## config.mk

```make
export PLATFORM = asap7
export DESIGN_NAME = spi_mem_arbiter
export DESIGN_NICKNAME = d
export VERILOG_FILES = /design/src/rtl/spi_mem_arb_pkg.sv /design/src/rtl/spi_mem_arbiter.sv
export SDC_FILE = /design/constraint.sdc
export NUM_CORES = 1
export LEC_CHECK = 0
export ABC_AREA = 1
export BUFFER_PORTS_ARGS = -buffer_cell BUFx3_ASAP7_75t_R
export CAP_MARGIN = 20
export CORE_MARGIN = 2
export CORE_UTILIZATION = 57
export CORNER = BC
export DETAILED_ROUTE_END_ITERATION = 10
export GPL_TIMING_DRIVEN = 0
export PLACE_DENSITY_LB_ADDON = 0.08
export SETUP_SLACK_MARGIN = 10.0
export SLEW_MARGIN = 15
export SYNTH_ARGS = -nofsm -noshare
export SYNTH_HDL_FRONTEND = slang
export SYNTH_SLANG_ARGS = --single-unit
```

## constraint.sdc

```tcl
# times in ps, capacitances in fF
create_clock -name clk -period 510 [get_ports clk]
set_clock_uncertainty 15 [all_clocks]
set_input_delay 51 -clock clk [delete_from_list [all_inputs] [get_ports clk]]
set_output_delay 51 -clock clk [all_outputs]
set_load 0.5 [all_outputs]
```

## src/rtl/spi_mem_arb_pkg.sv

```systemverilog
// Shared types and constants for the two-port SPI memory arbiter.
package spi_mem_arb_pkg;

  typedef enum logic [1:0] {
    IDLE  = 2'd0,
    ISSUE = 2'd1,
    WAIT  = 2'd2,
    RESP  = 2'd3
  } arb_state_t;

  localparam logic [7:0] TIMEOUT_RDATA = 8'hFF;
  localparam logic       PORT_A        = 1'b0;
  localparam logic       PORT_B        = 1'b1;

endpackage

```

## src/rtl/spi_mem_arbiter.sv

```systemverilog
// Round-robin arbiter sharing one SPI memory controller between the CPU port (A)
// and the loader/debug port (B); one access in flight, with a response timeout.
module spi_mem_arbiter
  import spi_mem_arb_pkg::*;
#(
  parameter int unsigned TIMEOUT_CYCLES = 255
) (
  input  logic        clk,
  input  logic        reset_n,
  input  logic        a_req,
  input  logic        a_we,
  input  logic [15:0] a_addr,
  input  logic [7:0]  a_wdata,
  output logic [7:0]  a_rdata,
  output logic        a_ready,
  output logic        a_err,
  input  logic        b_req,
  input  logic        b_we,
  input  logic [15:0] b_addr,
  input  logic [7:0]  b_wdata,
  output logic [7:0]  b_rdata,
  output logic        b_ready,
  output logic        b_err,
  output logic        m_req,
  output logic        m_we,
  output logic [15:0] m_addr,
  output logic [7:0]  m_wdata,
  input  logic [7:0]  m_rdata,
  input  logic        m_ready,
  output logic        busy,
  output logic        grant_b
);

  localparam logic [7:0] TMO = 8'(TIMEOUT_CYCLES);

  arb_state_t  state_q;
  logic [7:0]  cnt_q, cnt_d;
  logic        mask_a_q, mask_b_q;
  logic        grant_b_q;
  logic        m_req_q, m_we_q;
  logic [15:0] m_addr_q;
  logic [7:0]  m_wdata_q;
  logic        a_ready_q, b_ready_q, a_err_q, b_err_q;
  logic [7:0]  a_rdata_q, b_rdata_q;

  logic        req_a_eff, req_b_eff, pick_b, timeout_d;
  logic [7:0]  rsp_data_d;

  always_comb begin
    req_a_eff  = a_req & ~mask_a_q;
    req_b_eff  = b_req & ~mask_b_q;
    // On contention the port that did not win last time takes the grant.
    pick_b     = (req_a_eff & req_b_eff) ? ~grant_b_q : req_b_eff;
    cnt_d      = (cnt_q == 8'hFF) ? cnt_q : cnt_q + 8'd1;
    timeout_d  = (cnt_d >= TMO);
    rsp_data_d = m_ready ? (m_we_q ? 8'h00 : m_rdata) : TIMEOUT_RDATA;
  end

  always_ff @(posedge clk or negedge reset_n) begin
    if (!reset_n) begin
      state_q   <= IDLE;
      cnt_q     <= 8'd0;
      mask_a_q  <= 1'b0;
      mask_b_q  <= 1'b0;
      grant_b_q <= PORT_B;
      m_req_q   <= 1'b0;
      m_we_q    <= 1'b0;
      m_addr_q  <= 16'h0000;
      m_wdata_q <= 8'h00;
      a_ready_q <= 1'b0;
      b_ready_q <= 1'b0;
      a_err_q   <= 1'b0;
      b_err_q   <= 1'b0;
      a_rdata_q <= 8'h00;
      b_rdata_q <= 8'h00;
    end else begin
      m_req_q   <= 1'b0;
      a_ready_q <= 1'b0;
      b_ready_q <= 1'b0;
      a_err_q   <= 1'b0;
      b_err_q   <= 1'b0;
      a_rdata_q <= 8'h00;
      b_rdata_q <= 8'h00;
      case (state_q)
        IDLE: begin
          mask_a_q <= 1'b0;
          mask_b_q <= 1'b0;
          if (req_a_eff | req_b_eff) begin
            grant_b_q <= pick_b;
            m_we_q    <= pick_b ? b_we    : a_we;
            m_addr_q  <= pick_b ? b_addr  : a_addr;
            m_wdata_q <= pick_b ? b_wdata : a_wdata;
            m_req_q   <= 1'b1;
            state_q   <= ISSUE;
          end
        end
        ISSUE: begin
          cnt_q   <= 8'd0;
          state_q <= WAIT;
        end
        WAIT: begin
          cnt_q <= cnt_d;
          // A controller response in the final counted cycle still wins over the timeout.
          if (m_ready || timeout_d) begin
            a_ready_q <= (grant_b_q == PORT_A);
            b_ready_q <= (grant_b_q == PORT_B);
            a_err_q   <= (grant_b_q == PORT_A) & ~m_ready;
            b_err_q   <= (grant_b_q == PORT_B) & ~m_ready;
            a_rdata_q <= (grant_b_q == PORT_A) ? rsp_data_d : 8'h00;
            b_rdata_q <= (grant_b_q == PORT_B) ? rsp_data_d : 8'h00;
            state_q   <= RESP;
          end
        end
        RESP: begin
          mask_a_q <= (grant_b_q == PORT_A);
          mask_b_q <= (grant_b_q == PORT_B);
          state_q  <= IDLE;
        end
        default: state_q <= IDLE;
      endcase
    end
  end

  assign m_req   = m_req_q;
  assign m_we    = m_we_q;
  assign m_addr  = m_addr_q;
  assign m_wdata = m_wdata_q;
  assign a_ready = a_ready_q;
  assign b_ready = b_ready_q;
  assign a_err   = a_err_q;
  assign b_err   = b_err_q;
  assign a_rdata = a_rdata_q;
  assign b_rdata = b_rdata_q;
  assign busy    = (state_q != IDLE);
  assign grant_b = grant_b_q;

endmodule

```

==> summary by stage, run 1 <==
Outcome
The flow ran to the end, and the final reports show no timing, DRC or antenna violations.

Worst setup path
For the worst setup path, the data required time is 532 ps. Data on the critical path arrives at its endpoint at 270 ps. For this design, the slowest cell found on the critical path is DFFASRHQNx1. The worst setup path is of the reg2reg kind.

The largest driver fanout on the critical path is 10. Counting stages on the worst path, the most repeated cell is NOR2x2. The startpoint type of the worst setup path is a flip-flop. For flop-to-flop paths, the worst setup slack is 262 ps.

The critical path goes through NOR2x2 -> NAND2x2 -> NOR2x2 -> NOR2x2 -> NOR2x1 -> AND2x2 -> AOI21x1 -> BUFx12f -> NOR3x1. The delay of the slowest cell on the worst path is 58 ps. The cell family contributing the most delay on the critical path is simple AND/OR/NAND/NOR gates. The buffer and inverter count on the worst path is 1. The worst setup path is captured at a flip-flop.

Route
The count of unresolved DRC violations after routing is 0. Detailed routing inserted a total of 3,473 vias. Detailed routing placed a total of 510 um of wire on M3. Summed over all nets, wire length on M4 after detailed routing comes to 125 um.

The routed wire length is 1091 um. After the first detailed-routing iteration, the DRC count stood at 138. The wire length per cell after detailed routing is 1.973 um. For this block, wires on M2 add up to 327 um. The first-pass detailed-route iteration total is 4. After detailed routing, the number of vias per cell comes to 6.280. Once detail routing completed, the nets flagged for antenna violations numbered 0.

Logic synthesis
The area fraction in and, or, nand and nor cells after synthesis is 17.05%. Summing the areas of all compound-gate instances in the mapped netlist gives 23.52% of the synthesized area. The XOR/XNOR share of the synthesized area is 0.3525%. The distinct cell type count of the synthesized netlist is 24.

By area, the combinational part of the netlist is dominated by compound AO/OA/AOI/OAI gates. Of the synthesized area, sequential elements account for 49.15%. The synthesized netlist cell count is 306.

Of all cell types, the one taking the most synthesized area is DFFASRHQNx1. The total number of yosys warnings is 1. The fraction of synthesis flops using an asynchronous set or reset pin is 100.0%. Summed over its instances, the top area cell type makes up 49.15% of the synthesized netlist area. For this run, the leading register cell type out of synthesis is DFFASRHQNx1. Averaged over all synthesized cells, the footprint is 0.1487 um2. Synthesis inferred 59 register bits.

By area the synthesized netlist is led by DFFASRHQNx1 49%, AO21x1 7.9%, NOR3x1 7.4%, INVx1 6.1%, AO22x1 5.2%. The combined area of all synthesized cells is 45.50 um2. Summing the areas of all fa, ha and maj instances in the mapped netlist gives 0% of the synthesized area.

Timing
Of the available clock period, the critical path in the final layout requires 48.61%. The max-slew violation count came to 0. Adding up every negative setup slack in the final design gives 0 ps. Timing would allow up to 4034 MHz.

The routed design could run at a clock period as short as 247.9 ps. The number of hold violations in the final report was 0. The slew at the pin closest to its max-slew limit is 164.6 ps. The remaining max-slew budget at the tightest pin is 48.56%. Setup violations remaining at the end of the flow were counted as 0. Setup repair after global routing left no endpoint under its margin.

Hold path
The worst hold path belongs to the class in2async.

Final layout
From synthesis to final layout, the design area changed by 34.51%. The layout has 380 filler cells. Cells fill 79.99% of the core in the end. The number of nets in the final layout is 547. The post-route netlist has 37.22% of its cells at a drive strength greater than 1.

The final instance area is 61.21 um2. In the layout the commonest cells are 109 x BUFx3, 63 x INVx1, 59 x DFFASRHQNx1, 59 x TIEHIx1, 41 x AO21x1. Summing all flip-flop and latch instances after layout gives 22.37 um2.

The count of cells in the finished layout, fillers not included, comes to 553. Leaving out fill and tap cells, the most frequent cell in the layout is BUFx3. The area used by multi-input combinational logic is 18.62 um2. The diode insertion count for antenna repair is 0.

Power
The leakage dissipation is 0.02801 uW. Across the VDD grid, the largest voltage drop is 0.003290 V. The power density normalized to cell area is 13,640 nW/um2.

Clock network
The clock tree from TritonCTS is built. The source-to-sink clock delay at the later pin of the worst-skew pair is 45 ps. The H-tree was split into 3 levels.

Counting the buffers created by CTS gives 9. The buffer type at the clock tree root is BUFx2. The buffer count from post-CTS setup fixing is 0.

Once the clock tree was built, the resizer swapped 0 gates to a different size. The number of hold buffers added after CTS was 0. The clock-pin slew on the worst setup and hold paths is 23 ps. The clock net in this run drives a total of 59 sinks. The deepest clock path buffer count is 2.

Placed design
The total placed instance area is 59.44 um2. The final HPWL from detailed placement is 867 um. Once placement completed, the tool counted placed cells totaling 537. The final weighted congestion in routability-driven placement is 0.5716. The port buffer count is 109.

Floorplan
In this run the core area contains 32 standard-cell rows. The initial core utilization is 59.47%. The floorplan die width is 12.93 um. The die covers 167.3 um2. Measured along the y axis, the die boundary spans 12.93 um. 111 I/O pins were placed. The total core area is 76.52 um2.

Global routing
The total grt overflow is 0. The total routing resource utilization after global routing is 7.870%. The number of global-route vias before repair is 3,295. The maximum number of pins on one net before global-route repair is 60.

The first global-routing pass estimated 1662 um of wire.

Run
Max-cap violations in this run came to 0.
[path summary, 6_finish.rpt]
path	from	end	cells past startpoint
setup reg to reg	cnt_q[0]	a_rdata[0]	9
min in group clk	a_addr[5]	m_addr[5]	3
setup / recovery	cnt_q[0]	a_rdata[0]	9
max in group asynchronous	reset_n	grant_b	1
hold / removal	reset_n	a_rdata[6]	1
hold reg to reg	cnt_q[2]	cnt_q[2]	1
[synthesized netlist by cell type (2+ instances only)]
| master | n |
|---|---|
| BUFx12f | 2 |
| OA21x2 | 16 |
| DFFASRHQNx1 | 59 |
| NOR2x1 | 10 |
| NOR3x1 | 21 |
| OAI21x1 | 4 |
| AND2x2 | 6 |
| AO21x1 | 41 |
| NAND3x1 | 3 |
| AND3x1 | 11 |
| AOI21x1 | 3 |
| INVx1 | 63 |
| NOR2x2 | 3 |
| OA22x2 | 11 |
| BUFx2 | 15 |
| NAND2x1 | 10 |
| OAI22x1 | 4 |
| AO22x1 | 18 |
[final cells by class]
type / count / share of cell area, %
multi-input combinational: 165 / 30.42
clock inverter: 2 / 0.2620
tie: 59 / 4.216
clock buffer: 14 / 2.620
inverter: 63 / 4.502
sequential: 59 / 36.54
tap: 64 / 3.049
buffer: 18 / 2.811
timing repair buffer: 109 / 15.58
[through the flow]
stage / hold WS [ps] / worst slack (ps) / power [uW]
final: 0.4500 / 262.1 / 834.7
after global routing: 7.635 / 253.8 / 863.8
after CTS: 9.832 / 263.5 / 837.5
after detailed placement: 28.94 / 267.8 / 698.8
after global placement: 27.97 / 270.6 / 691.5
after floorplan: 10.21 / 282.7 / 562.9
[kinds of logic (layout without fill, tap and decap cells)]
| family | count (synthesis) | after routing |
|---|---|---|
| xor gates and xnor gates | 1 | 1 |
| AOI/OAI and AO/OA | 98 | 98 |
| other | 1 | 59 |
| and+or+nand+nor | 66 | 66 |
| DFF | 59 | 59 |
| buffers and inverters | 81 | 206 |
[per-layer routing]
metal | vias to the layer above | track usage [%] | part of all wire [%]
M4 | 100 | 3.229 | 11
M3 | 257 | 15.63 | 47
M1 | 1304 | - | -
M7 | - | 0 | 0
M6 | 0 | 0 | 0
M2 | 1812 | 14.70 | 30
M5 | 0 | 5.268 | 12
[state kept, by name (all words and copies together), names as in the netlist]
signal and count:
a_rdata 8, a_ready 1, b_err 1, m_addr 16, m_wdata 8, state_q 2, mask_a_q 1, b_rdata 8
b_ready 1, a_err 1, mask_b_q 1, m_req 1, grant_b 1, m_we 1, cnt_q 8
[power breakdown]
part / leakage, uW / total [uW] / internal (uW) / switching, uW
Sequential: 0.00649 / 266 / 237 / 29.0
Combinational: 0.0201 / 426 / 216 / 210
Clock: 0.00139 / 142 / 76.3 / 65.8
Total: 0.0280 / 835 / 530 / 305
Note: power is estimated with default switching activity, not from simulation.
==> run 2, diff against run 1 <==
ABC_AREA = 0   (was 1)
CORE_UTILIZATION = 53   (was 57)
clock period = 240 ps   (was 510 ps; I/O delays follow)
==> summary by stage, run 2 <==
Clock network
The H-tree depth is 3 (unchanged). The number of hold-repair buffers added at the cts stage is 69 (was 0). The quantity of gates resized following cts was 0 (unchanged). The buffer count from post-CTS setup fixing is 0 (unchanged). The source-to-sink clock delay at the later pin of the worst-skew pair is 46 ps (was 45 ps). The deepest clock path buffer count is 2 (unchanged). The clock-pin slew on the worst setup and hold paths is 26 ps (was 23 ps). The clock tree from TritonCTS is built (unchanged). The clock sink count was 59 (unchanged). The buffer type at the clock tree root is BUFx2 (unchanged).

The clock buffer count from CTS is 9 (unchanged).

Floorplan
The number of placed I/O pins is 111 (unchanged). The area enclosed by the die boundary is 176.2 um2 (was 167.3 um2). The initial core utilization is 55.74% (was 59.47%). The die height is 13.27 um (was 12.93 um).

The floorplan die width came to 13.27 um (was 12.93 um). The total core area came to 81.79 um2 (was 76.52 um2). The placement row count is 33 (was 32).

Final layout
Most frequent cells in the layout: 112 x BUFx3, 92 x BUFx2, 59 x DFFASRHQNx1, 59 x TIEHIx1, 56 x INVx1 (was 109 x BUFx3, 63 x INVx1, 59 x DFFASRHQNx1, 59 x TIEHIx1, 41 x AO21x1). The layout cell share with drive strength beyond 1 is 51.13% (was 37.22%). The diode insertion count for antenna repair came to 0 (unchanged). The leading cell type in the layout, fill and taps excluded was BUFx3 (unchanged). The number of nets in the final layout is 633 (was 547).

The post-route non-filler standard cell count is 641 (was 553). The relative area change from synthesis to final layout was 45.41% (was 34.51%). The final instance area was 66.30 um2 (was 61.21 um2). The final core area utilization is 81.05% (was 79.99%). The flip-flop count of the largest register, all copies and words added is 16 (unchanged).

Timing
The number of hold violations in the final report is 0 (unchanged). The slew at the pin closest to its max-slew limit is 133.1 ps (was 164.6 ps). The final number of setup-violating endpoints is 0 (unchanged). The fraction of the cycle the final worst path needs was 82.84% (was 48.61%). The remaining max-slew budget at the tightest pin was 58.41% (was 48.56%).

The highest achievable clock rate was 5030 MHz (was 4034 MHz). The max-slew violation count is 0 (unchanged). Unrepaired setup endpoints after global routing: false (unchanged). The shortest clock period the worst path allows after layout was 198.8 ps (was 247.9 ps). The total negative slack came to 0 ps (unchanged).

Hold path
The worst hold path was traced through 4 stages. The worst hold path startpoint is a_wdata[0]. The path type of the worst min-delay path is in2reg (was in2async).

The worst min-delay path endpoint is m_wdata[0].

Logic synthesis
Top cells by area, synth: DFFASRHQNx1 49%, AO21x1 7.3%, OA211x2 6.4%, OA21x2 6.3%, NAND2x1 5.6% (was DFFASRHQNx1 49%, AO21x1 7.9%, NOR3x1 7.4%, INVx1 6.1%, AO22x1 5.2%). The mean cell area of the mapped netlist is 0.1425 um2 (was 0.1487 um2). The sequential fraction of the synthesis area is 49.06% (was 49.15%).

The distinct cell type count of the synthesized netlist is 34 (was 24). The fraction of synthesis flops using an asynchronous set or reset pin is 100.0% (unchanged). The combined area of all synthesized cells is 45.59 um2 (was 45.50 um2). The most instantiated library cell after synthesis is DFFASRHQNx1 (was INVx1). The synthesized netlist cell count was 320 (was 306). The top cell type by total area after synthesis is DFFASRHQNx1 (unchanged). The number of flip-flops and latches in the synthesized netlist is 59 (unchanged). The share of the synthesized area in the top cell type is 49.06% (was 49.15%). The total number of yosys warnings was 1 (unchanged).

Synth cell count leaders: 59 x DFFASRHQNx1, 56 x INVx1, 38 x AO21x1 (was 63 x INVx1, 59 x DFFASRHQNx1, 41 x AO21x1). The prevailing post-synth register cell is DFFASRHQNx1 (unchanged).

Placed design
The total placed instance area is 59.68 um2 (was 59.44 um2). The number of instances in the placed design is 554 (was 537). The final HPWL from detailed placement is 844.7 um (was 867 um).

The port buffer count came to 110 (was 109). The final weighted congestion in routability-driven placement was 0.5687 (was 0.5716).

Route
The routed wire length is 1194 um (was 1091 um). The detail-routed via count per cell is 6.198 (was 6.280). The wire length per cell after detailed routing is 1.863 um (was 1.973 um).

The via count is 3,973 (was 3,473). The count of unresolved DRC violations after routing came to 0 (unchanged). The number of antenna-violating nets in the routed design is 0 (unchanged). The first-pass detailed-route iteration total was 4 (unchanged). The starting DRC count in detailed routing is 97 (was 138).

Worst setup path
The buffer and inverter count on the worst path was 1 (unchanged). The worst reg2reg path startpoint is state_q[1] (was cnt_q[0]). The worst path arrival time is 217 ps (was 270 ps). The endpoint of the lowest-slack register-to-register path is cnt_q[5] (was a_rdata[0]). The largest driver fanout on the critical path is 10 (unchanged).

The cell with the largest stage delay on the worst path is DFFASRHQNx1 (unchanged). The family of cells with the greatest summed delay on the critical path is simple AND/OR/NAND/NOR gates (unchanged). The path type of the worst setup path is reg2reg (unchanged). The type of element capturing the critical path was a flip-flop (unchanged).

The data required time of the critical path is 258 ps (was 532 ps). The cell depth of the worst flop-to-flop path is 4 (was 9). The startpoint type of the worst setup path is a flip-flop (unchanged).

Critical path cell sequence: INVx1 -> NAND2x1 -> OR3x4 -> AOI21x1 (was NOR2x2 -> NAND2x2 -> NOR2x2 -> NOR2x2 -> NOR2x1 -> AND2x2 -> AOI21x1 -> BUFx12f -> NOR3x1). The delay of the slowest cell on the worst path is 60 ps (was 58 ps). The setup slack on the worst flop-to-flop path is 41 ps (was 262 ps).

Global routing
The maximum number of pins on one net before global-route repair came to 40 (was 60). The total grt overflow is 0 (unchanged). The global-route wire length before repair was 1939 um (was 1662 um).

The total routing resource utilization after global routing was 8.407% (was 7.870%). The number of global-route vias before repair is 3,805 (was 3,295).

Power
The power density normalized to cell area is 27,270 nW/um2 (was 13,640 nW/um2). The leakage dissipation is 0.03437 uW (was 0.02801 uW). The total design power came to 1808 uW (was 834.7 uW). The maximum ir drop on the vdd rail is 0.008074 V (was 0.003290 V).

Outcome
Run status: finished clean (unchanged).

Run
The max-cap check violation count is 0 (unchanged).
## run 2: cell types whose count changed after synthesis, moves of 5 or more
cell	delta
NAND2x1	+19
NOR3x1	-21
OA22x2	-11
OA21x2	+12
INVx1	-7
AO22x1	-16
OA211x2	+25
AND2x2	+5
BUFx6f	+6
## run 2: worst reg2reg max path, stage by stage (launching register included)
cell	delay, ps
DFFASRHQNx1	60
INVx1	28
NAND2x1	31
OR3x4	44
AOI21x1	9
## run 2: area by class of cell
cell class / count / area (um2)
inverters: 58 / 2.566
plain buffers: 21 / 2.041
clock inverters: 6 / 0.5540
clock buffers: 10 / 0.8894
fillers: 384 / 15.50
well taps: 66 / 1.925
repair buffers: 181 / 14.80
flip-flops and latches: 59 / 22.37
tie cells: 59 / 2.581
multi-input cells: 181 / 18.57
## run 2: worst max path at each step
stage | startpoint | depth (start not counted) | endpoint
after floorplan | state_q[1] | 4 | cnt_q[5]
after global placement | state_q[1] | 4 | cnt_q[5]
after detailed placement | state_q[1] | 4 | cnt_q[5]
after CTS | grant_b | 3 | grant_b
after global routing | grant_b | 3 | grant_b
final | state_q[1] | 4 | cnt_q[5]
## run 2: metal layers
metal	up-vias	track usage, %	routed length, um
M4	80	3.103	145
M7	-	0	0
M2	2081	17.55	398
M3	313	16.40	565
M6	0	0	0
M5	0	4.197	85
M1	1499	-	-
## run 2: logic make-up (layout without fill, tap and decap cells)
logic type | count (synthesis) | in the layout | synth area share (%)
xor gates and xnor gates | 1 | 1 | 0.3518
DFF | 59 | 59 | 49.06
buffers and inverters | 79 | 276 | 10.11
AOI/OAI and AO/OA | 108 | 108 | 24.82
and+or+nand+nor | 72 | 72 | 15.57
other | 1 | 59 | 0.09594
## run 2: per-stage QoR
step | worst slack, ps | hold slack, ps
3_5_place_dp | 47.79 | 27.03
3_3_place_gp | 49.71 | 25.89
4_1_cts | 41.80 | 0.1775
2_1_floorplan | 59.68 | -16.79
6_report | 41.18 | 1.885
5_1_grt | 34.16 | 0.1998
## run 2: power by group
group / total, uW / internal [uW] / switching, uW
clock network: 255 / 96.2 / 159
logic: 972 / 518 / 454
registers: 581 / 484 / 96.5
==> run 3, diff against run 2 <==
ABC_AREA = 1   (was 0)
CORE_UTILIZATION = 47   (was 53)
clock period = 163 ps   (was 240 ps; I/O delays follow)
==> summary by stage, run 3 (same netlist as run 1, synthesis figures left out) <==
Timing
The remaining max-slew budget at the tightest pin was 38.62% (was 58.41%). The final setup slack of the worst path is -63.98 ps (was 41.18 ps). Unrepaired setup endpoints after global routing: true (was false). The fraction of the cycle the final worst path needs is 139.2% (was 82.84%).

The highest achievable clock rate was 4406 MHz (was 5030 MHz). The worst hold slack across all endpoints came to 2.389 ps (was 1.885 ps). The slew at the pin closest to its max-slew limit is 196.4 ps (was 133.1 ps). The shortest clock period the worst path allows after layout is 227.0 ps (was 198.8 ps). The final number of setup-violating endpoints is 56 (was 0).

The max-slew violation count is 0 (unchanged). The number of hold violations in the final report was 0 (unchanged).

Final layout
Most frequent cells in the layout: 149 x BUFx2, 144 x BUFx3, 59 x DFFASRHQNx1, 59 x TIEHIx1, 56 x INVx1 (was 112 x BUFx3, 92 x BUFx2, 59 x DFFASRHQNx1, 59 x TIEHIx1, 56 x INVx1). The relative area change from synthesis to final layout was 72.70% (was 45.41%). The flip-flop count of the largest register, all copies and words added is 16 (unchanged). The diode insertion count for antenna repair is 0 (unchanged). The number of nets in the final layout is 728 (was 633). The layout cell share with drive strength beyond 1 is 58.21% (was 51.13%). The leading cell type in the layout, fill and taps excluded is BUFx2 (was BUFx3).

The final instance area came to 78.59 um2 (was 66.30 um2).

Route
The wire length per cell after detailed routing is 1.877 um (was 1.863 um). The first-pass detailed-route iteration total was 4 (unchanged). The detail-routed via count per cell is 5.905 (was 6.198). The routed wire length came to 1389 um (was 1194 um).

The count of unresolved DRC violations after routing is 0 (unchanged). The number of antenna-violating nets in the routed design was 0 (unchanged). The wire length on M2 was 429 um (was 398 um).

The via count is 4,370 (was 3,973). The wire length on M3 came to 722 um (was 565 um). The total length of routed M4 wires is 147 um (was 145 um). The starting DRC count in detailed routing is 49 (was 97).

Placed design
The final weighted congestion in routability-driven placement is 0.5624 (was 0.5687). The total placed instance area is 60.30 um2 (was 59.68 um2). The port buffer count is 109 (was 110). The final HPWL from detailed placement is 821.5 um (was 844.7 um).

Worst setup path
The type of element capturing the critical path is a flip-flop (unchanged). The startpoint type of the worst setup path is a flip-flop (unchanged). The endpoint of the lowest-slack register-to-register path is a_rdata[2] (was cnt_q[5]). The path type of the worst setup path is reg2reg (unchanged). The cell depth of the worst flop-to-flop path came to 10 (was 4).

The worst reg2reg path startpoint was cnt_q[1] (was state_q[1]). The setup slack on the worst flop-to-flop path was -64 ps (was 41 ps). The largest driver fanout on the critical path is 6 (was 10).

The worst path arrival time is 244 ps (was 217 ps). The data required time of the critical path came to 180 ps (was 258 ps). The startpoint of the most critical setup path was cnt_q[1] (was state_q[1]).

Floorplan
The number of placed I/O pins is 111 (unchanged). The total core area is 92.36 um2 (was 81.79 um2). The floorplan die width came to 13.84 um (was 13.27 um). The initial core utilization is 49.27% (was 55.74%). The area enclosed by the die boundary is 191.5 um2 (was 176.2 um2).

The die height is 13.84 um (was 13.27 um). The placement row count is 35 (was 33).

Global routing
The global-route wire length before repair is 2095 um (was 1939 um). The number of global-route vias before repair is 4,237 (was 3,805). The maximum number of pins on one net before global-route repair came to 59 (was 40). The total grt overflow is 0 (unchanged). The total routing resource utilization after global routing is 8.477% (was 8.407%).

Clock network
The clock buffer count from CTS is 9 (unchanged). The clock sink count was 59 (unchanged). The H-tree depth is 3 (unchanged). The clock tree from TritonCTS is built (unchanged). The clock-pin slew on the worst setup and hold paths is 25 ps (was 26 ps). The deepest clock path buffer count is 2 (unchanged). The source-to-sink clock delay at the later pin of the worst-skew pair is 45 ps (was 46 ps). The buffer type at the clock tree root is BUFx2 (unchanged).

Power
The leakage dissipation was 0.04171 uW (was 0.03437 uW). The power density normalized to cell area was 39,700 nW/um2 (was 27,270 nW/um2). The total design power came to 3120 uW (was 1808 uW).

The maximum ir drop on the vdd rail came to 0.01385 V (was 0.008074 V).

Run
The max-cap check violation count came to 0 (unchanged).

Hold path
The path type of the worst min-delay path is in2reg (unchanged). The worst hold path startpoint is a_wdata[0] (unchanged). The worst min-delay path endpoint is m_wdata[0] (unchanged). The worst hold path stage count was 5 (was 4).

Outcome
Run status: finished with violations (was finished clean). The checks that failed: negative setup slack.
[run 3: worst max path at each step]
stage	to	slack [ps]
detailed placement	a_rdata[6]	-75
floorplan	b_ready	-60
finish	a_rdata[2]	-64
global route	a_rdata[0]	-72
CTS	a_rdata[6]	-60
global placement	b_rdata[6]	-72
[run 3: repair_timing]
item	in CTS	in global routing
gates resized for setup	46	17
hold buffers	122	12
cloned	4	1
setup buffers	38	6
endpoints found under the hold margin	103	12
pin swaps	18	7
endpoints found under the setup margin	59	61
[run 3: area by class of cell]
cell class	instances	area [um2]
plain buffers	18	2.537
clock buffers	13	1.312
clock inverters	3	0.2333
fillers	360	13.78
inverters	63	2.960
multi-input cells	165	20.24
flip-flops and latches	59	22.37
well taps	70	2.041
tie cells	59	2.581
repair buffers	290	24.32
[run 3: metal layers]
metal  global-route usage [%]  share of wire (%)
M3                      17.86                 52
M6                          0                  0
M2                      16.15                 31
M5                      4.008                6.4
M4                      3.346                 11
M7                          0                  0
[run 3: power breakdown]
group / total, uW / switching (uW) / internal [uW] / leakage, uW
registers: 827 / 83.9 / 743 / 0.00649
logic: 1900 / 850 / 1050 / 0.0341
clock network: 397 / 210 / 187 / 0.00113
total: 3120 / 1140 / 1980 / 0.0417
[run 3: critical path, cell delays in order, from the launching register on]
cell and delay (ps):
DFFASRHQNx1 54, NOR2x2 17, NAND2x2 16, NOR2x2 16, NOR2x2 12, NOR2x1 8
AND2x2 15, AOI21x1 13, BUFx6f 19, BUFx12f 15, NOR3x2 7
[run 3: through the flow]
| step | cells | setup TNS, ps | setup WS [ps] | util [%] |
|---|---|---|---|---|
| 3_3_place_gp | 543 | -2159 | -71.99 | 65.29 |
| 4_1_cts | 723 | -1806 | -59.77 | 82.68 |
| 6_report | 740 | -2053 | -63.98 | 85.08 |
| 3_5_place_dp | 543 | -2219 | -74.82 | 65.29 |
| 5_1_grt | 740 | -2339 | -71.61 | 85.08 |
| 2_1_floorplan | 364 | -1598 | -60.10 | - |
